The PDK used here is ASAP7 with modified .lib files: the timing, capacitance and power values were changed, while the .lef, .gds and wire RC files are unchanged. All results below are for the modified .lib, and differ from what the original PDK gives.

--- src/rtl/l2_cache_nway_control_if.sv ---
// CPU-side request port and cacheline-adaptor handshake of the N-way L2 controller.
// mem_read/mem_write are held with a stable set_index until the one-cycle mem_resp;
// pmem_read/pmem_write are held until the cycle in which pmem_resp is sampled high.
interface l2_cache_nway_control_if #(
  parameter int SETS = 8
);
  logic                    mem_read;
  logic                    mem_write;
  logic [$clog2(SETS)-1:0] set_index;
  logic                    mem_resp;
  logic                    pmem_read;
  logic                    pmem_write;
  logic                    pmem_resp;

  modport master (
    output mem_read, mem_write, set_index, pmem_resp,
    input  mem_resp, pmem_read, pmem_write
  );

  modport slave (
    input  mem_read, mem_write, set_index, pmem_resp,
    output mem_resp, pmem_read, pmem_write
  );
endinterface

--- src/rtl/l2_cache_nway_control.sv ---
// Control FSM of the WAYS-way write-back/write-allocate L2: tree-PLRU, invalid-first victim.
// Define L2_CTRL_PERF_CNT_EN to build the saturating hit/miss/write-back counters.
module l2_cache_nway_control #(
  parameter int WAYS = 4,
  parameter int SETS = 8
) (
  input  logic                          clk,
  input  logic                          rst,
  l2_cache_nway_control_if.slave        bus,
  input  logic                          hit,
  input  logic [WAYS-1:0]               way_hit,
  input  logic [WAYS-1:0]               valid_out,
  input  logic [WAYS-1:0]               dirty_out,
  output logic [WAYS-1:0]               way_load,
  output logic [WAYS-1:0]               valid_load,
  output logic [WAYS-1:0]               valid_in,
  output logic [WAYS-1:0]               dirty_load,
  output logic [WAYS-1:0]               dirty_in,
  output logic [WAYS-1:0][1:0]          data_write_sel,
  output logic [$clog2(WAYS)-1:0]       way_sel,
  output logic                          pmem_address_sel,
  output logic [31:0]                   hit_count,
  output logic [31:0]                   miss_count,
  output logic [31:0]                   wb_count,
  output logic [1:0]                    state_dbg
);
  localparam int WAY_W = $clog2(WAYS);

  typedef enum logic [1:0] {IDLE, COMPARE_TAG, WRITE_BACK, ALLOCATE} state_t;

  state_t           state;
  logic [WAY_W-1:0] victim;
  logic [WAYS-2:0]  plru [SETS];

  logic [WAYS-2:0]  plru_cur;
  logic [WAYS-2:0]  plru_upd;
  logic [WAY_W-1:0] hit_idx;
  logic [WAY_W-1:0] plru_victim;
  logic [WAY_W-1:0] inv_idx;
  logic             inv_found;
  logic [WAY_W-1:0] victim_next;
  logic             node_bit;
  logic             dir;
  int               n_vic;
  int               n_upd;

  assign state_dbg = state;
  assign plru_cur  = plru[bus.set_index];

  // Victim search walks the heap from the root; the update walks the hit path and points away.
  always_comb begin
    hit_idx     = '0;
    inv_found   = 1'b0;
    inv_idx     = '0;
    plru_upd    = plru_cur;
    node_bit    = 1'b0;
    dir         = 1'b0;
    n_vic       = 1;
    n_upd       = 1;
    for (int i = 0; i < WAYS; i++) begin
      if (way_hit[i]) hit_idx = WAY_W'(i);
    end
    for (int i = WAYS - 1; i >= 0; i--) begin
      if (!valid_out[i]) begin
        inv_found = 1'b1;
        inv_idx   = WAY_W'(i);
      end
    end
    for (int l = 0; l < WAY_W; l++) begin
      node_bit = 1'b0;
      for (int k = 1; k < WAYS; k++) begin
        if (k == n_vic) node_bit = plru_cur[k-1];
      end
      n_vic = 2 * n_vic + (node_bit ? 1 : 0);
      dir = hit_idx[WAY_W-1-l];
      for (int k = 1; k < WAYS; k++) begin
        if (k == n_upd) plru_upd[k-1] = ~dir;
      end
      n_upd = 2 * n_upd + (dir ? 1 : 0);
    end
    plru_victim = WAY_W'(n_vic - WAYS);
    victim_next = inv_found ? inv_idx : plru_victim;
  end

  always_ff @(posedge clk or posedge rst) begin
    if (rst) begin
      state  <= IDLE;
      victim <= '0;
      for (int s = 0; s < SETS; s++) plru[s] <= '0;
    end else begin
      case (state)
        IDLE: begin
          if (bus.mem_read || bus.mem_write) state <= COMPARE_TAG;
        end
        COMPARE_TAG: begin
          if (hit) begin
            plru[bus.set_index] <= plru_upd;
            state               <= IDLE;
          end else begin
            victim <= victim_next;
            state  <= dirty_out[victim_next] ? WRITE_BACK : ALLOCATE;
          end
        end
        WRITE_BACK: begin
          if (bus.pmem_resp) state <= ALLOCATE;
        end
        ALLOCATE: begin
          if (bus.pmem_resp) state <= COMPARE_TAG;
        end
        default: state <= IDLE;
      endcase
    end
  end

  // Outputs decode from state so an asynchronous reset drops them immediately.
  always_comb begin
    bus.mem_resp     = 1'b0;
    bus.pmem_read    = 1'b0;
    bus.pmem_write   = 1'b0;
    way_load         = '0;
    valid_load       = '0;
    valid_in         = '0;
    dirty_load       = '0;
    dirty_in         = '0;
    data_write_sel   = '0;
    way_sel          = '0;
    pmem_address_sel = 1'b0;
    case (state)
      COMPARE_TAG: begin
        if (hit) begin
          bus.mem_resp = 1'b1;
          way_sel      = hit_idx;
          if (bus.mem_write) begin
            dirty_load[hit_idx]     = 1'b1;
            dirty_in[hit_idx]       = 1'b1;
            data_write_sel[hit_idx] = 2'd1;
          end
        end
      end
      WRITE_BACK: begin
        bus.pmem_write   = 1'b1;
        way_sel          = victim;
        pmem_address_sel = 1'b1;
      end
      ALLOCATE: begin
        bus.pmem_read          = 1'b1;
        way_load[victim]       = 1'b1;
        valid_load[victim]     = 1'b1;
        valid_in[victim]       = 1'b1;
        dirty_load[victim]     = 1'b1;
        data_write_sel[victim] = 2'd2;
      end
      default: ;
    endcase
  end

`ifdef L2_CTRL_PERF_CNT_EN
  logic is_cmp;
  logic wb_entry;
  assign is_cmp   = (state == COMPARE_TAG);
  assign wb_entry = is_cmp && !hit && dirty_out[victim_next];

  always_ff @(posedge clk or posedge rst) begin
    if (rst) begin
      hit_count  <= '0;
      miss_count <= '0;
      wb_count   <= '0;
    end else begin
      if (is_cmp && hit && (hit_count != 32'hFFFF_FFFF))    hit_count  <= hit_count + 32'd1;
      if (is_cmp && !hit && (miss_count != 32'hFFFF_FFFF))  miss_count <= miss_count + 32'd1;
      if (wb_entry && (wb_count != 32'hFFFF_FFFF))          wb_count   <= wb_count + 32'd1;
    end
  end
`else
  assign hit_count  = '0;
  assign miss_count = '0;
  assign wb_count   = '0;
`endif
endmodule

--- src/flat_wrapper.sv ---
// flat-port wrapper written by rule: the top's interface ports become plain ports
module l2_cache_nway_control_flat 
#(
  parameter int WAYS = 4,
  parameter int SETS = 8
)
  (clk, rst, hit, way_hit, valid_out, dirty_out, way_load, valid_load, valid_in, dirty_load, dirty_in, data_write_sel, way_sel, pmem_address_sel, hit_count, miss_count, wb_count, state_dbg, bus_mem_read, bus_mem_write, bus_set_index, bus_pmem_resp, bus_mem_resp, bus_pmem_read, bus_pmem_write);
  l2_cache_nway_control_if #(.SETS(SETS)) bus_i ();
  input  logic clk;
  input  logic rst;
  input  logic hit;
  input  logic [WAYS-1:0] way_hit;
  input  logic [WAYS-1:0] valid_out;
  input  logic [WAYS-1:0] dirty_out;
  output logic [WAYS-1:0] way_load;
  output logic [WAYS-1:0] valid_load;
  output logic [WAYS-1:0] valid_in;
  output logic [WAYS-1:0] dirty_load;
  output logic [WAYS-1:0] dirty_in;
  output logic [WAYS-1:0][1:0] data_write_sel;
  output logic [$clog2(WAYS)-1:0] way_sel;
  output logic pmem_address_sel;
  output logic [31:0] hit_count;
  output logic [31:0] miss_count;
  output logic [31:0] wb_count;
  output logic [1:0] state_dbg;
  input wire logic [$bits(bus_i.mem_read)-1:0] bus_mem_read;
  input wire logic [$bits(bus_i.mem_write)-1:0] bus_mem_write;
  input wire logic [$bits(bus_i.set_index)-1:0] bus_set_index;
  input wire logic [$bits(bus_i.pmem_resp)-1:0] bus_pmem_resp;
  output wire logic [$bits(bus_i.mem_resp)-1:0] bus_mem_resp;
  output wire logic [$bits(bus_i.pmem_read)-1:0] bus_pmem_read;
  output wire logic [$bits(bus_i.pmem_write)-1:0] bus_pmem_write;
  assign bus_i.mem_read = bus_mem_read;
  assign bus_i.mem_write = bus_mem_write;
  assign bus_i.set_index = bus_set_index;
  assign bus_i.pmem_resp = bus_pmem_resp;
  assign bus_mem_resp = bus_i.mem_resp;
  assign bus_pmem_read = bus_i.pmem_read;
  assign bus_pmem_write = bus_i.pmem_write;
  l2_cache_nway_control #(.WAYS(WAYS), .SETS(SETS)) u_core (.clk(clk), .rst(rst), .bus(bus_i), .hit(hit), .way_hit(way_hit), .valid_out(valid_out), .dirty_out(dirty_out), .way_load(way_load), .valid_load(valid_load), .valid_in(valid_in), .dirty_load(dirty_load), .dirty_in(dirty_in), .data_write_sel(data_write_sel), .way_sel(way_sel), .pmem_address_sel(pmem_address_sel), .hit_count(hit_count), .miss_count(miss_count), .wb_count(wb_count), .state_dbg(state_dbg));
endmodule
--- config.mk ---
export PLATFORM = asap7
export DESIGN_NAME = l2_cache_nway_control_flat
export DESIGN_NICKNAME = d
export VERILOG_FILES = /design/src/rtl/l2_cache_nway_control_if.sv /design/src/rtl/l2_cache_nway_control.sv /design/src/flat_wrapper.sv
export SDC_FILE = /design/constraint.sdc
export NUM_CORES = 1
export LEC_CHECK = 0
export BUFFER_PORTS_ARGS = -buffer_cell BUFx3_ASAP7_75t_R
export CORE_MARGIN = 3
export CORE_UTILIZATION = 40
export CORNER = WC
export CTS_BUF_LIST = BUFx4_ASAP7_75t_R
export DETAILED_ROUTE_END_ITERATION = 10
export PLACE_DENSITY = 0.73
export SLEW_MARGIN = 5
export SYNTH_ARGS = -nofsm -noshare
export SYNTH_HDL_FRONTEND = slang
export SYNTH_SLANG_ARGS = --single-unit
export WC_NLDM_LIB_FILES = /design/modified/asap7sc7p5t_AO_RVT_SS_nldm_211120.lib /design/modified/asap7sc7p5t_INVBUF_RVT_SS_nldm_220122.lib /design/modified/asap7sc7p5t_OA_RVT_SS_nldm_211120.lib /design/modified/asap7sc7p5t_SIMPLE_RVT_SS_nldm_211120.lib /design/modified/asap7sc7p5t_SEQ_RVT_SS_nldm_220123.lib
--- constraint.sdc ---
# times in ps, capacitances in fF
create_clock -name clk -period 1140 [get_ports clk]
set_input_delay 228 -clock clk [delete_from_list [all_inputs] [get_ports clk]]
set_output_delay 228 -clock clk [all_outputs]
set_load 0.5 [all_outputs]
--- asap7_excerpts/config.mk ---
# Excerpt of asap7/config.mk
# The design's config.mk overrides what is set with ?=.
export DONT_USE_CELLS          = *x1p*_ASAP7* *xp*_ASAP7*
export DONT_USE_CELLS          += SDF* ICG*
export PLACE_DENSITY ?= 0.60
export MIN_ROUTING_LAYER       ?= M2
export MIN_CLK_ROUTING_LAYER   ?= M4
export MAX_ROUTING_LAYER       ?= M7
--- asap7_excerpts/tech.lef ---
# Excerpt of asap7/lef/asap7_tech_1x_201209.lef
LAYER M1
  TYPE ROUTING ;
  DIRECTION VERTICAL ;
  PITCH 0.036 ;
  WIDTH 0.018 ;
END M1
LAYER M2
  TYPE ROUTING ;
  DIRECTION HORIZONTAL ;
  WIDTH 0.018 ;
  PITCH 0.045 0.036 ;
END M2
LAYER M3
  TYPE ROUTING ;
  DIRECTION VERTICAL ;
  PITCH 0.036 ;
  WIDTH 0.018 ;
END M3
LAYER M4
  TYPE ROUTING ;
  DIRECTION HORIZONTAL ;
  PITCH 0.048 ;
  WIDTH 0.024 ;
END M4
LAYER M5
  TYPE ROUTING ;
  DIRECTION VERTICAL ;
  PITCH 0.048 ;
  WIDTH 0.024 ;
END M5
LAYER M6
  TYPE ROUTING ;
  DIRECTION HORIZONTAL ;
  PITCH 0.064 ;
  WIDTH 0.032 ;
END M6
LAYER M7
  TYPE ROUTING ;
  DIRECTION VERTICAL ;
  PITCH 0.064 ;
  WIDTH 0.032 ;
  TYPE ROUTING ;
  DIRECTION VERTICAL ;
END M7
# Excerpt of asap7/lef/asap7sc7p5t_28_R_1x_220121a.lef
SITE asap7sc7p5t
  CLASS CORE ;
  SIZE 0.054 BY 0.270 ;
END asap7sc7p5t
--- asap7_excerpts/setRC.tcl ---
# Excerpt of asap7/setRC.tcl
# kohm/um and fF/um, for estimates until the routed wires are extracted.
set_layer_rc -layer M2 -resistance 4.62311E-02 -capacitance 1.84542E-01
set_layer_rc -layer M3 -resistance 3.63251E-02 -capacitance 1.53955E-01
set_layer_rc -layer M4 -resistance 2.03083E-02 -capacitance 1.89434E-01
set_layer_rc -layer M5 -resistance 1.93005E-02 -capacitance 1.71593E-01
set_layer_rc -layer M6 -resistance 1.18619E-02 -capacitance 1.76146E-01
set_layer_rc -layer M7 -resistance 1.25311E-02 -capacitance 1.47030E-01
set_wire_rc -signal -resistance 3.23151E-02 -capacitance 1.73323E-01
set_wire_rc -clock -resistance 5.13971E-02 -capacitance 1.44549E-01
--- asap7_excerpts/modified/cells.lib ---
/* modified .lib (not the original values) */
/* An excerpt, not the whole library; the values are the modified ones that the flow read. It holds,
   for a selection of cell families, the type with the most instances after synthesis of the first
   run. It also covers part of the worst setup path after layout of the first run. Some of that
   path's arcs have their delay table, with only the index points near the path's slews and loads.
   Further tables are examples, with their first few index points only. Units and nominal
   conditions, the same in each file, are given once. Everything else is left out. */
/* /design/modified/asap7sc7p5t_AO_RVT_SS_nldm_211120.lib (modified) */
library (asap7sc7p5t_AO_RVT_SS_nldm_211120) {
  delay_model : table_lookup;
  capacitive_load_unit (1,ff);
  leakage_power_unit : "1pW";
  time_unit : "1ps";
  voltage_unit : "1V";
  input_threshold_pct_fall : 50;
  input_threshold_pct_rise : 50;
  nom_voltage : 0.63;
  output_threshold_pct_fall : 50;
  output_threshold_pct_rise : 50;
  slew_lower_threshold_pct_fall : 10;
  slew_lower_threshold_pct_rise : 10;
  slew_upper_threshold_pct_fall : 90;
  slew_upper_threshold_pct_rise : 90;
  lu_table_template (delay_template_7x7_x1) {
    variable_1 : input_net_transition;
    variable_2 : total_output_net_capacitance;
  }
  cell (AO21x1_ASAP7_75t_R) {
    area : 0.08748;
    leakage_power () {
      value : 1404.1;
    }
    pin (Y) {
      direction : output;
      function : "(A1 * A2) + (B)";
      max_capacitance : 46.08;
      timing () {
        related_pin : "A1";
        timing_sense : positive_unate;
        timing_type : combinational;
        cell_rise (delay_template_7x7_x1) {
          index_1 ("5, 10, 20");
          index_2 ("0.72, 1.44, 2.88");
          values ( \
            "24.5304, 29.7503, 39.3674", \
            "25.7857, 31.0087, 40.6244", \
            "28.2136, 33.4025, 43.0214" \
          );
        }
      }
    }
    pin (A1) {
      direction : input;
      capacitance : 0.499071;
    }
    pin (A2) {
      direction : input;
      capacitance : 0.512404;
    }
    pin (B) {
      direction : input;
      capacitance : 0.513267;
    }
  }
}
/* /design/modified/asap7sc7p5t_INVBUF_RVT_SS_nldm_220122.lib (modified) */
library (asap7sc7p5t_INVBUF_RVT_SS_nldm_211120) {
  lu_table_template (delay_template_7x7_x1) {
    variable_1 : input_net_transition;
    variable_2 : total_output_net_capacitance;
  }
  power_lut_template (power_template_7x7_x1) {
    variable_1 : input_transition_time;
    variable_2 : total_output_net_capacitance;
  }
  cell (BUFx2_ASAP7_75t_R) {
    area : 0.0729;
    leakage_power () {
      value : 1414.43;
    }
    pin (Y) {
      direction : output;
      function : "A";
      max_capacitance : 92.16;
      internal_power () {
        related_pin : "A";
        rise_power (power_template_7x7_x1) {
          index_1 ("5, 10");
          index_2 ("1.44, 2.88, 5.76");
          values ( \
            "0.167059, 0.174669, 0.180623", \
            "0.16475, 0.172104, 0.178122" \
          );
        }
      }
    }
    pin (A) {
      direction : input;
      capacitance : 0.7091;
    }
  }
  cell (BUFx3_ASAP7_75t_R) {
    area : 0.08748;
    pin (Y) {
      direction : output;
      function : "A";
      max_capacitance : 92.16;
      timing () {
        related_pin : "A";
        timing_sense : positive_unate;
        timing_type : combinational;
        cell_rise (delay_template_7x7_x1) {
          index_1 ("20, 40");
          index_2 ("1.44, 2.88, 5.76");
          values ( \
            "44.2433, 50.3297, 61.2422", \
            "55.1732, 61.3297, 72.1932" \
          );
        }
      }
    }
    pin (A) {
      direction : input;
      capacitance : 0.82279;
    }
  }
  cell (INVx1_ASAP7_75t_R) {
    area : 0.04374;
    leakage_power () {
      value : 516.225;
    }
    pin (Y) {
      direction : output;
      function : "!A";
      max_capacitance : 46.08;
    }
    pin (A) {
      direction : input;
      capacitance : 0.810272;
    }
  }
  cell (INVx2_ASAP7_75t_R) {
    area : 0.05832;
    pin (Y) {
      direction : output;
      function : "!A";
      max_capacitance : 92.16;
      timing () {
        related_pin : "A";
        timing_sense : negative_unate;
        timing_type : combinational;
        cell_rise (delay_template_7x7_x1) {
          index_1 ("80, 160");
          index_2 ("2.88, 5.76, 11.52");
          values ( \
            "37.6389, 53.0315, 75.531", \
            "49.8085, 71.231, 102.932" \
          );
        }
      }
    }
    pin (A) {
      direction : input;
      capacitance : 1.5531;
    }
  }
  cell (INVx4_ASAP7_75t_R) {
    area : 0.08748;
    pin (Y) {
      direction : output;
      function : "!A";
      max_capacitance : 184.32;
      timing () {
        related_pin : "A";
        timing_sense : negative_unate;
        timing_type : combinational;
        cell_fall (delay_template_7x7_x1) {
          index_1 ("40, 80, 160");
          index_2 ("2.88, 5.76, 11.52");
          values ( \
            "18.5527, 24.8254, 34.1742", \
            "25.0225, 33.7519, 46.8904", \
            "33.6525, 45.7796, 64.1221" \
          );
        }
      }
    }
    pin (A) {
      direction : input;
      capacitance : 3.03932;
    }
  }
}
/* /design/modified/asap7sc7p5t_OA_RVT_SS_nldm_211120.lib (modified) */
library (asap7sc7p5t_OA_RVT_SS_nldm_211120) {
  lu_table_template (delay_template_7x7_x1) {
    variable_1 : input_net_transition;
    variable_2 : total_output_net_capacitance;
  }
  cell (OA21x2_ASAP7_75t_R) {
    area : 0.10206;
    leakage_power () {
      value : 2096.37;
    }
    pin (Y) {
      direction : output;
      function : "(A1 * B) + (A2 * B)";
      max_capacitance : 92.16;
      timing () {
        related_pin : "A1";
        timing_sense : positive_unate;
        timing_type : combinational;
        cell_rise (delay_template_7x7_x1) {
          index_1 ("5, 10");
          index_2 ("1.44, 2.88, 5.76");
          values ( \
            "29.5934, 35.2795, 45.2041", \
            "31.0938, 36.7878, 46.7156" \
          );
        }
      }
    }
    pin (A1) {
      direction : input;
      capacitance : 0.507875;
    }
    pin (A2) {
      direction : input;
      capacitance : 0.537495;
    }
    pin (B) {
      direction : input;
      capacitance : 0.526292;
    }
  }
}
/* /design/modified/asap7sc7p5t_SIMPLE_RVT_SS_nldm_211120.lib (modified) */
library (asap7sc7p5t_SIMPLE_RVT_SS_nldm_211120) {
  lu_table_template (delay_template_7x7_x1) {
    variable_1 : input_net_transition;
    variable_2 : total_output_net_capacitance;
  }
  power_lut_template (power_template_7x7_x1) {
    variable_1 : input_transition_time;
    variable_2 : total_output_net_capacitance;
  }
  cell (AND2x2_ASAP7_75t_R) {
    area : 0.08748;
    leakage_power () {
      value : 2348.8;
    }
    pin (Y) {
      direction : output;
      function : "(A * B)";
      max_capacitance : 92.16;
      timing () {
        related_pin : "B";
        timing_sense : positive_unate;
        timing_type : combinational;
        cell_rise (delay_template_7x7_x1) {
          index_1 ("40, 80, 160, 320");
          index_2 ("1.44, 2.88");
          values ( \
            "64.9965, 74.3645", \
            "80.2919, 89.9365", \
            "101.32, 111.354", \
            "128.429, 139.586" \
          );
        }
      }
    }
    pin (A) {
      direction : input;
      capacitance : 0.648869;
    }
    pin (B) {
      direction : input;
      capacitance : 0.711063;
    }
  }
  cell (AND3x2_ASAP7_75t_R) {
    area : 0.10206;
    pin (Y) {
      direction : output;
      function : "(A * B * C)";
      max_capacitance : 92.16;
      timing () {
        related_pin : "C";
        timing_sense : positive_unate;
        timing_type : combinational;
        cell_rise (delay_template_7x7_x1) {
          index_1 ("40, 80");
          index_2 ("1.44, 2.88, 5.76");
          values ( \
            "80.7615, 91.5452, 109.892", \
            "92.0938, 103.258, 121.819" \
          );
        }
      }
    }
    pin (A) {
      direction : input;
      capacitance : 0.794699;
    }
    pin (B) {
      direction : input;
      capacitance : 0.738749;
    }
    pin (C) {
      direction : input;
      capacitance : 0.786222;
    }
  }
  cell (NAND2x1_ASAP7_75t_R) {
    area : 0.08748;
    leakage_power () {
      value : 703.731;
    }
    pin (Y) {
      direction : output;
      function : "(!A) + (!B)";
      max_capacitance : 46.08;
      timing () {
        related_pin : "A";
        timing_sense : negative_unate;
        timing_type : combinational;
        cell_rise (delay_template_7x7_x1) {
          index_1 ("5, 10");
          index_2 ("0.72, 1.44, 2.88");
          values ( \
            "26.8712, 35.3917, 52.0737", \
            "29.8228, 38.4165, 55.1677" \
          );
        }
      }
      internal_power () {
        related_pin : "B";
        rise_power (power_template_7x7_x1) {
          index_1 ("5, 10");
          index_2 ("0.72, 1.44, 2.88");
          values ( \
            "0.227606, 0.234725, 0.239904", \
            "0.218258, 0.227172, 0.233346" \
          );
        }
      }
    }
    pin (A) {
      direction : input;
      capacitance : 1.14687;
    }
    pin (B) {
      direction : input;
      capacitance : 1.14631;
    }
  }
  cell (NOR2x1_ASAP7_75t_R) {
    area : 0.08748;
    leakage_power () {
      value : 1393.11;
    }
    pin (Y) {
      direction : output;
      function : "(!A * !B)";
      max_capacitance : 46.08;
      timing () {
        related_pin : "A";
        timing_sense : negative_unate;
        timing_type : combinational;
        cell_rise (delay_template_7x7_x1) {
          index_1 ("5, 10");
          index_2 ("0.72, 1.44");
          values ( \
            "21.0565, 28.0781", \
            "23.521, 30.5947" \
          );
        }
      }
    }
    pin (A) {
      direction : input;
      capacitance : 0.968411;
    }
    pin (B) {
      direction : input;
      capacitance : 0.984324;
    }
  }
  cell (OR3x1_ASAP7_75t_R) {
    area : 0.08748;
    leakage_power () {
      value : 745.079;
    }
    pin (Y) {
      direction : output;
      function : "(A) + (B) + (C)";
      max_capacitance : 46.08;
      timing () {
        related_pin : "B";
        timing_sense : positive_unate;
        timing_type : combinational;
        cell_fall (delay_template_7x7_x1) {
          index_1 ("40, 80");
          index_2 ("2.88, 5.76, 11.52, 23.04");
          values ( \
            "101.904, 126.433, 171.62, 259.989", \
            "114.612, 139.343, 184.672, 272.986" \
          );
        }
      }
    }
    pin (A) {
      direction : input;
      capacitance : 0.604097;
    }
    pin (B) {
      direction : input;
      capacitance : 0.561993;
    }
    pin (C) {
      direction : input;
      capacitance : 0.562566;
    }
  }
  cell (TIEHIx1_ASAP7_75t_R) {
    area : 0.04374;
    leakage_power () {
      value : 1.34294;
    }
    pin (H) {
      direction : output;
      function : "1";
    }
  }
}
/* /design/modified/asap7sc7p5t_SEQ_RVT_SS_nldm_220123.lib (modified) */
library (asap7sc7p5t_SEQ_RVT_SS_nldm_220123) {
  lu_table_template (delay_template_7x7) {
    variable_1 : input_net_transition;
    variable_2 : total_output_net_capacitance;
  }
  power_lut_template (passive_power_template_7x1) {
    variable_1 : input_transition_time;
  }
  cell (DFFASRHQNx1_ASAP7_75t_R) {
    area : 0.37908;
    leakage_power () {
      value : 3203.51;
    }
    pin (QN) {
      direction : output;
      function : "IQN";
      max_capacitance : 46.08;
      timing () {
        related_pin : "CLK";
        timing_sense : non_unate;
        timing_type : rising_edge;
        cell_rise (delay_template_7x7) {
          index_1 ("40, 80, 160");
          index_2 ("5.76, 11.52");
          values ( \
            "167.444, 216.789", \
            "181.29, 230.622", \
            "200.843, 250.175" \
          );
        }
      }
    }
    pin (CLK) {
      direction : input;
      capacitance : 0.451341;
      internal_power () {
        when : "(!D * !RESETN * !SETN * !QN)";
        rise_power (passive_power_template_7x1) {
          index_1 ("5, 10");
          values ( \
            "0.299298, 0.297081" \
          );
        }
      }
    }
    pin (D) {
      direction : input;
      capacitance : 0.548923;
    }
    pin (RESETN) {
      direction : input;
      capacitance : 0.732186;
    }
    pin (SETN) {
      direction : input;
      capacitance : 1.06747;
    }
    ff (IQN,IQNN) {
      clear : "!SETN";
      clocked_on : "CLK";
      next_state : "!D";
      preset : "!RESETN";
    }
  }
}
# results with the modified .lib
; ---- Cells and area after synthesis of the first run, for the excerpt's cell types
[synth_cells_by_type]
columns = cell_type, n, area_um2
row1 = BUFx2, 116, 8.456
row2 = DFFASRHQNx1, 28, 10.614
row3 = NAND2x1, 26, 2.274
row4 = OA21x2, 20, 2.041
row5 = AND2x2, 18, 1.575
row6 = INVx1, 18, 0.787
row7 = NOR2x1, 15, 1.312
row8 = AO21x1, 14, 1.225
row9 = OR3x1, 10, 0.875
row10 = AND3x2, 3, 0.306
row11 = INVx4, 2, 0.175
row12 = BUFx3, 1, 0.087
row13 = INVx2, 1, 0.058
row14 = TIEHIx1, 1, 0.044
row15 = other types (18), 42, 5.103
row16 = all cells, 315, 34.934

; ---- Cell delays on the worst setup path of the routed design of the first run
; With extracted wires. A load is pins plus wire; the timer also models wire resistance, so a delay can differ from the table's value at that load.
[layout_path_start]
kind = register to output
launch_clk_at_ps = 141.7
[layout_arcs]
columns = cell_type, pins, edges, input_wire_delay_ps, in_slew_ps, load_cap_fF, cell_delay_ps, t_out_ps
row1 = DFFASRHQNx1, CLK to QN, rise to rise, 0.0, 77.5, 6.22, 184.0, 325.7
row2 = INVx4, A to Y, rise to fall, 0.8, 139.3, 4.64, 38.0, 364.6
row3 = OR3x1, B to Y, fall to fall, 0.7, 45.7, 7.69, 142.6, 507.8
row4 = INVx2, A to Y, fall to rise, 0.6, 146.6, 4.74, 60.8, 569.3
row5 = AND2x2, B to Y, rise to rise, 0.4, 80.5, 2.76, 89.1, 658.8
row6 = AND3x2, C to Y, rise to rise, 0.3, 48.9, 2.49, 91.1, 750.2
row7 = OR2x2, B to Y, rise to rise, 0.1, 57.9, 0.84, 63.6, 813.9
row8 = BUFx3, A to Y, rise to rise, 0.0, 27.5, 0.92, 46.1, 860.0
[layout_path_end]
arrival_ps = 860.1
t_required_ps = 912.0
slack_ps = 51.9

# results with the modified .lib
==> flow_summary_export.csv, run 1 <==
group,metric,value,unit
sta,hold_viol,0,
critical_path,r2r-end,"u_core.plru[2]",
synthesis,ys.flop_type,"DFFASRHQNx1",
synthesis,synth_area_per_cell,0.111,um^2
pwr,p_leak,320,nW
critical_path,reg2regPathDepth,5,
clock_network,cts-buffers-inserted,3,
clock_network,cts_tree,"built",
placed_design,gp_congestion,0.515,
routing,vias,2432,
sta,fin_skew,11.5,ps
routing,drc_errors,0,
critical_path,arrival,860,ps
cells_and_area,final_layout_size_suffix_gt1_share,32.8,%
cells_and_area,area_growth_syn_to_layout,9.26,%
synthesis,yosysWarnings,1,
routing,drtPass1Iterations,2,
job,maxCapViolations,0,
global_routing,use_m3,8.38,%
clock_network,clk_pin_slew,77,ps
routing,wire_per_inst,2.31,um
synthesis,netlist_instances,315,
die,die_x,15.3,um
critical_path,rrSetupSlack,480,ps
global_routing,top_usage_layer,"M2",
global_routing,use_m4,3.97,%
global_routing,grt_use_total,4.83,%
clock_network,cts.sinks,28,
sta,max_freq,919,MHz
critical_path,start_kind,"register",
sta,fin_crit,1088,ps
cells_and_area,nFillCells,474,
sta,worstMarginPinSlew,218,ps
clock_network,root_buffer,"BUFx4",
sta,final-max-slew-violation-count,0,
global_routing,grt_pass1_vias,2253,
synthesis,synth_seq_cells,28,
die,ioPinCount,153,
worst_hold_path,holdPathEnd,"u_core.plru[1]",
die,die_y,15.3,um
clock_network,hold_buffers,0,
critical_path,path_class,"register to primary output",
cells_and_area,diodes,0,
synthesis,yosysSeqAreaShare,30.4,%
clock_network,clkLatencyLatePin,142,ps
sta,whs,108,ps
routing,routed_wl,1020,um
synthesis,yosys.cell_types.count,32,
placed_design,portBuffers,55,
cells_and_area,nets,397,
critical_path,r2r_start,"u_core.state_dbg[1]",
global_routing,m2_usage,9.06,%
placed_design,dpl.hpwl,883,um
worst_hold_path,hold_path_class,"register to register",
worst_hold_path,min_path_cells,1,
critical_path,cp.required,912,ps
global_routing,grt_overflow_total,0,
die,initial_core_util,42.2,%
sta,tns,0,ps
sta,fin_crit_sh,95.4,%
routing,drtIter0Drc,55,
routing,avgViaCountPerCell,5.51,
outcome,status,"complete, no violations",
pwr,cellPowerDensity,3810,nW/um^2
routing,antenna_left,0,
global_routing,grt_pass1_wl,1390,um
synthesis,syn_area,34.9,um^2
sta,rsz0062_at_grt,"no",
clock_network,post_cts_resized,0,
global_routing,grt_start_max_net_pins,29,
clock_network,cts_setup_buffers,0,
pwr,vdd_ir_drop_max,1080,uV
critical_path,critPathMaxFanout,9,
clock_network,cts_max_level,1,
sta,setup_violations,0,
sta,slew_headroom,32.0,%
die,row_count,33,
worst_hold_path,hp-start,"u_core.plru[1]",
clock_network,clk_path_buf_depth,2,
die,die_area,235,um^2
synthesis,synthArstFlopShare,100,%
die,core-area,82.8,um^2
critical_path,end_kind,"primary output",
==> power by group <==
part / internal, mW / switching, mW
clock network: 0.00480 / 0.00734
logic: 0.0418 / 0.0245
registers: 0.0553 / 0.0112
==> metal layers <==
metal	share of wire [%]	vias up	wire length, um
M6	0	0	0
M2	32	1245	327
M4	18	77	186
M3	38	219	390
M7	0	-	0
M1	-	891	-
M5	11	0	114
==> cell usage in the layout, fill, tap and decap left out <==
cell,Yosys,layout
AND3x1,5,5
AND2x4,2,2
OAI22x1,2,2
OR3x1,10,10
OA33x2,1,1
AND3x2,3,3
OA211x2,5,5
OR2x2,7,7
AOI21x1,4,4
AO211x2,1,1
OAI21x1,4,4
TIELOx1,1,96
BUFx4,0,3
AO32x1,2,2
NAND2x1,26,26
DFFASRHQNx1,28,28
INVx1,18,17
OA21x2,20,20
AO221x2,1,1
AO21x1,14,14
INVx4,2,2
BUFx3,1,55
OR4x1,1,1
NOR2x1,15,15
OA31x2,1,1
INVx2,1,3
AND2x2,18,18
OA22x2,1,1
TIEHIx1,1,28
==> through the flow <==
step | setup WS, ps | std cells | cell area, um^2 | util, % | power, mW
6_report | 51.9 | 441 | 38.2 | 46.1 | 0.145
2_1_floorplan | 293 | 437 | 40.3 | - | 0.126
3_3_place_gp | 153 | 437 | 37.8 | 45.7 | 0.133
5_1_grt | 21.6 | 441 | 38.2 | 46.1 | 0.150
3_5_place_dp | 149 | 437 | 37.8 | 45.7 | 0.134
4_1_cts | 53.2 | 441 | 38.2 | 46.1 | 0.145
==> registers in the layout (all words and copies together), names as in the netlist <==
signal,cells
u_core.plru,24
u_core.state_dbg,2
u_core.victim,2
==> layout make-up <==
cell class | count | area, um^2 | area share [%]
sequential | 28 | 10.6 | 27.8
multi-input combinational | 143 | 14.0 | 36.7
timing repair buffer | 55 | 4.81 | 12.6
clock inverter | 1 | 0.0583 | 0.153
inverter | 21 | 1.04 | 2.71
tie | 124 | 5.42 | 14.2
clock buffer | 3 | 0.306 | 0.802
tap | 66 | 1.92 | 5.04
==> critical path: stages (launching register included) <==
cell and delay (ps):
DFFASRHQNx1 184, INVx4 38, OR3x1 143, INVx2 61, AND2x2 89, AND3x2 91, OR2x2 64, BUFx3 46
==> how the worst max path moves through the flow <==
stage	from	to	slack [ps]	depth (start not counted)
2_1_floorplan	hit	dirty_load[0]	293	7
3_3_place_gp	hit	dirty_load[1]	153	8
3_5_place_dp	hit	dirty_load[1]	149	8
4_1_cts	u_core.state_dbg[1]	dirty_load[1]	53	7
5_1_grt	u_core.state_dbg[1]	dirty_load[0]	22	7
6_report	u_core.state_dbg[1]	dirty_load[1]	52	7
==> kinds of logic after synthesis <==
logic type	after synthesis	share of synthesized area (%)
buffers and inverters	142	29.3
and+or+nand+nor	87	22.3
AOI/OAI and AO/OA	56	17.8
DFF	28	30.4
other	2	0.250
==> synth_stat cells (2+ instances only) <==
cell type    number  area (um^2)
INVx1            18        0.787
OAI21x1           4        0.467
AND2x4            2        0.292
OA211x2           5        0.583
OAI22x1           2        0.292
AOI21x1           4        0.467
AO32x1            2        0.233
BUFx2           116         8.46
AND3x2            3        0.306
DFFASRHQNx1      28         10.6
NOR2x1           15         1.31
AND3x1            5        0.437
INVx4             2        0.175
OR3x1            10        0.875
AND2x2           18         1.57
AO21x1           14         1.22
BUFx6f            2        0.292
OR2x2             7        0.612
NAND2x1          26         2.27
OA21x2           20         2.04
Power figures use the tool's default switching activity.
==> inputs of run 2 (changes only) <==
- CORE_UTILIZATION: 40 -> 45
- PLACE_DENSITY: 0.73 -> 0.8
# results with the modified .lib
==> run 2 against run 1 <==
Effect of this change: cell area is 0.46% lower; non-clock buffer count stayed put; count of clock-buffer cells in the layout stayed put; critical path depth is 1 lower; first-iteration DRC count is 3.6% lower; fmax is 1.2% higher; register-to-register slack better by 4 ps; final cell count is 1.1% lower; setup slack better by 13 ps; utilization is 5.8 points higher; combinational power is 0.6% lower; total power is 1.2% lower; critical path type unchanged.
==> flow_summary_export.csv, run 2 (synthesis results as in run 1) <==
group,metric,value,unit
die,ioPinCount,153,
sta,hold_viol,0,
die,die_area,219,um^2
critical_path,end_kind,"primary output",
global_routing,grt_start_max_net_pins,29,
die,die_x,14.8,um
cells_and_area,nFillCells,431,
cells_and_area,utilization,51.9,%
cells_and_area,top_register,"u_core.plru",
placed_design,portBuffers,55,
cells_and_area,diodes,0,
routing,routed_wl,990,um
critical_path,path_class,"register to primary output",
routing,vias,2390,
critical_path,arrival,847,ps
clock_network,cts.sinks,28,
pwr,cellPowerDensity,3780,nW/um^2
routing,antenna_left,0,
cells_and_area,final_cell_mix,"TIELOx1, BUFx3, DFFASRHQNx1, TIEHIx1, NAND2x1",
pwr,vdd_ir_drop_max,838,uV
sta,setup_violations,0,
sta,worstMarginPinSlew,218,ps
clock_network,cts_tree,"built",
clock_network,root_buffer,"BUFx4",
clock_network,hold_buffers,0,
cells_and_area,final_layout_size_suffix_gt1_share,32.6,%
die,die_y,14.8,um
clock_network,cts_max_level,1,
job,maxCapViolations,0,
routing,avgViaCountPerCell,5.48,
die,initial_core_util,47.7,%
worst_hold_path,min_path_cells,1,
global_routing,grt_pass1_wl,1370,um
cells_and_area,final_cells,436,
pwr,p_leak,319,nW
cells_and_area,area_growth_syn_to_layout,8.76,%
worst_hold_path,hold_path_class,"register to register",
routing,drtPass1Iterations,4,
cells_and_area,largest_register_ffs,24,
cells_and_area,layout_commonest_cell,"TIELOx1",
critical_path,start_kind,"register",
clock_network,clk_path_buf_depth,2,
cells_and_area,nets,397,
sta,fin_crit,1075,ps
critical_path,cp.required,912,ps
placed_design,gp_congestion,0.543,
global_routing,grt_use_total,5.05,%
sta,rsz0062_at_grt,"no",
clock_network,clkLatencyLatePin,136,ps
clock_network,clk_pin_slew,68,ps
routing,drc_errors,0,
critical_path,reg2regPathDepth,4,
die,row_count,31,
clock_network,post_cts_resized,0,
sta,fin_skew,8.30,ps
sta,max_freq,930,MHz
sta,fin_crit_sh,94.3,%
clock_network,cts-buffers-inserted,3,
sta,tns,0,ps
global_routing,grt_pass1_vias,2287,
routing,drtIter0Drc,53,
die,core-area,73.2,um^2
critical_path,critPathMaxFanout,9,
outcome,status,"complete, no violations",
routing,wire_per_inst,2.27,um
global_routing,grt_overflow_total,0,
sta,final-max-slew-violation-count,0,
clock_network,cts_setup_buffers,0,
placed_design,dpl.hpwl,868,um
sta,slew_headroom,31.9,%
placed_design,dpl.cell_count,433,
run 2: per-stage QoR:
| stage | cell area [um^2] | hold WS [ps] | worst slack, ps | power, mW |
|---|---|---|---|---|
| finish | 38.0 | 105 | 65.1 | 0.144 |
| global placement | 37.7 | 106 | 155 | 0.133 |
| CTS | 38.0 | 107 | 67.0 | 0.144 |
| detailed placement | 37.7 | 108 | 153 | 0.133 |
| floorplan | 40.3 | 102 | 293 | 0.126 |
| global route | 38.0 | 109 | 37.3 | 0.149 |
run 2: path summary, 6_finish.rpt:
kind	start	to	slack, ps
max in group asynchronous	rst	u_core.plru[2]	948
min in group asynchronous	rst	u_core.plru[20]	128
min reg2reg	u_core.plru[1]	u_core.plru[1]	105
max reg2reg	u_core.state_dbg[0]	u_core.plru[0]	484
min	u_core.plru[1]	u_core.plru[1]	105
max	u_core.state_dbg[0]	dirty_load[1]	65
run 2: report_power, final:
part | leakage [nW] | internal (mW) | switching (mW)
Sequential | 59.3 | 0.0553 | 0.0109
Combinational | 256 | 0.0418 | 0.0241
Clock | 3.71 | 0.00456 | 0.00654
Total | 319 | 0.102 | 0.0416
run 2: cell type report:
type	count	area [um^2]	area share, %
tap	62	1.81	4.76
sequential	28	10.6	27.9
multi-input combinational	143	14.0	36.8
inverter	21	1.04	2.72
timing repair buffer	55	4.81	12.7
clock buffer	3	0.306	0.806
tie	124	5.42	14.3
run 2: per-layer routing:
| metal | global-route usage (%) | routed length (um) | share of wire (%) |
|---|---|---|---|
| M2 | 9.44 | 308 | 31 |
| M3 | 8.91 | 377 | 38 |
| M4 | 4.04 | 186 | 19 |
| M5 | 2.64 | 118 | 12 |
| M6 | 0 | 0 | 0 |
| M7 | 0 | 0 | 0 |
run 2: critical path: stages, from the launching register on:
cell and delay, ps:
DFFASRHQNx1 192, OR3x1 169, INVx2 59, AND2x2 87
AND3x2 91, OR2x2 64, BUFx3 46
==> inputs of run 3 (changes only) <==
- CORE_UTILIZATION: 45 -> 43
- REMOVE_ABC_BUFFERS: default -> 1
- clock period: 1140 -> 950 ps (I/O delays scaled with it)
# results with the modified .lib
==> run 3 against run 2 <==
Effect of this change: final cell count is 1.8% higher; count of clock-buffer cells in the layout stayed put; register-to-register slack worse by 190 ps; via count is 2.8% higher; first-iteration DRC count is 32% higher; critical path depth is 1 higher.
==> flow_summary_export.csv, run 3 (synthesis results as in run 1) <==
group,metric,value,unit
outcome,status,"complete, no violations",
critical_path,reg2regPathDepth,6,
critical_path,cp.required,760,ps
critical_path,rrSetupSlack,290,ps
cells_and_area,area_growth_syn_to_layout,10.3,%
placed_design,dpl.cell_count,438,
routing,wl_m2,334,um
sta,fin_crit_sh,97.5,%
critical_path,arrival,736,ps
critical_path,setup.worst_path.end,"dirty_load[0]",
sta,max_freq,1080,MHz
pwr,p_leak,326,nW
placed_design,gp_congestion,0.538,
cells_and_area,nFillCells,443,
clock_network,root_buffer,"BUFx4",
clock_network,cts_max_level,1,
routing,wire_per_inst,2.28,um
routing,drc_errors,0,
clock_network,cts.sinks,28,
sta,hold_viol,0,
critical_path,cp_num_cells,7,
critical_path,r2r_start,"u_core.state_dbg[1]",
placed_design,preCtsSetupSlack,106,ps
pwr,power.total,0.176,mW
routing,avgViaCountPerCell,5.54,
routing,dr_wl_m3,370,um
global_routing,grt_pass1_wl,1460,um
sta,rsz0062_at_grt,"no",
cells_and_area,multiInputGateArea,14.1,um^2
routing,vias,2458,
routing,drtPass1Iterations,4,
critical_path,crit_chain,"INVx4 -> OR3x1 -> INVx2 -> AND2x4 -> AND3x2 -> OR2x2 -> BUFx3",
cells_and_area,largest_register_ffs,24,
die,ioPinCount,153,
global_routing,grt_start_max_net_pins,29,
sta,slew_headroom,34.8,%
worst_hold_path,hold_path_class,"primary input to asynchronous set/reset pin",
sta,fin_skew,10.4,ps
critical_path,critPathMaxFanout,7,
placed_design,dpl.hpwl,876,um
global_routing,grt_use_total,5.16,%
critical_path,end_kind,"primary output",
sta,final-max-slew-violation-count,0,
routing,routed_wl,1010,um
die,core-area,77.4,um^2
clock_network,cts_tree,"built",
die,die_x,15.0,um
routing,drtIter0Drc,70,
die,initial_core_util,45.1,%
clock_network,hold_buffers,0,
critical_path,critPathMaxStageDelay,162,ps
critical_path,worstSetupStartpoint,"u_core.state_dbg[1]",
clock_network,clk_pin_slew,74,ps
cells_and_area,final_cells,444,
die,row_count,32,
cells_and_area,layout_commonest_cell,"TIELOx1",
pwr,cellPowerDensity,4570,nW/um^2
sta,setup_ws,24.1,ps
die,die_y,15.0,um
clock_network,clk_path_buf_depth,2,
sta,worstMarginPinSlew,209,ps
routing,antenna_left,0,
sta,fin_crit,926,ps
die,die_area,225,um^2
pwr,vdd_ir_drop_max,1010,uV
global_routing,grt_overflow_total,0,
cells_and_area,final_layout_size_suffix_gt1_share,33.7,%
global_routing,grt_pass1_vias,2301,
cells_and_area,seq_area,10.6,um^2
clock_network,cts-buffers-inserted,3,
critical_path,crit_family,"simple AND/OR/NAND/NOR gates",
critical_path,path_class,"register to primary output",
routing,route.m4.wl,189,um
cells_and_area,final_cell_mix,"TIELOx1, BUFx3, DFFASRHQNx1, TIEHIx1, NAND2x1",
cells_and_area,nets,402,
sta,setup_violations,0,
critical_path,r2r-end,"u_core.plru[0]",
placed_design,portBuffers,55,
cells_and_area,top_register,"u_core.plru",
critical_path,critPathBufInv,3,
clock_network,clkLatencyLatePin,140,ps
sta,tns,0,ps
cells_and_area,diodes,0,
job,maxCapViolations,0,
critical_path,worst_path_max_delay_cell,"DFFASRHQNx1",
critical_path,start_kind,"register",
## run 3: routing by layer
| layer | up-vias | global-route usage (%) | share of wire, % |
|---|---|---|---|
| M2 | 1244 | 9.53 | 33 |
| M6 | 0 | 0 | 0 |
| M1 | 901 | - | - |
| M3 | 233 | 8.48 | 36 |
| M4 | 80 | 4.83 | 19 |
| M7 | - | 0 | 0 |
| M5 | 0 | 3.01 | 12 |
## run 3: cell type report
cell class	count	share of cell area (%)
Clock buffer	3	0.795
Clock inverter	1	0.151
Inverter	21	2.69
Multi-Input combinational cell	143	36.5
Sequential cell	28	27.5
Tap cell	64	4.84
Tie cell	124	14.1
Timing Repair Buffer	60	13.4
## run 3: worst min path at each step
stage	end	slack [ps]	cells after the start
6_report	u_core.plru[16]	88	2
5_1_grt	u_core.state_dbg[1]	87	3
4_1_cts	u_core.state_dbg[1]	89	3
3_5_place_dp	u_core.plru[13]	108	1
3_3_place_gp	u_core.plru[13]	106	1
2_1_floorplan	u_core.plru[13]	102	1
## run 3: power breakdown
part	total (mW)	switching (mW)	internal [mW]
registers	0.0782	0.0118	0.0663
clock network	0.0144	0.00860	0.00575
logic	0.0835	0.0316	0.0517
total	0.176	0.0520	0.124
## run 3: timing repair
action,4_1_cts,5_1_grt
endpoints found under the setup margin,3,3
setup buffers,1,1
gates resized for setup,0,1
## run 3: stage by stage
| step | hold WS, ps | util, % | area, um^2 |
|---|---|---|---|
| 3_5_place_dp | 108 | 49.0 | 38.0 |
| 2_1_floorplan | 102 | - | 31.1 |
| 5_1_grt | 87.3 | 49.8 | 38.5 |
| 6_report | 88.3 | 49.8 | 38.5 |
| 3_3_place_gp | 106 | 49.0 | 38.0 |
| 4_1_cts | 88.9 | 49.6 | 38.4 |
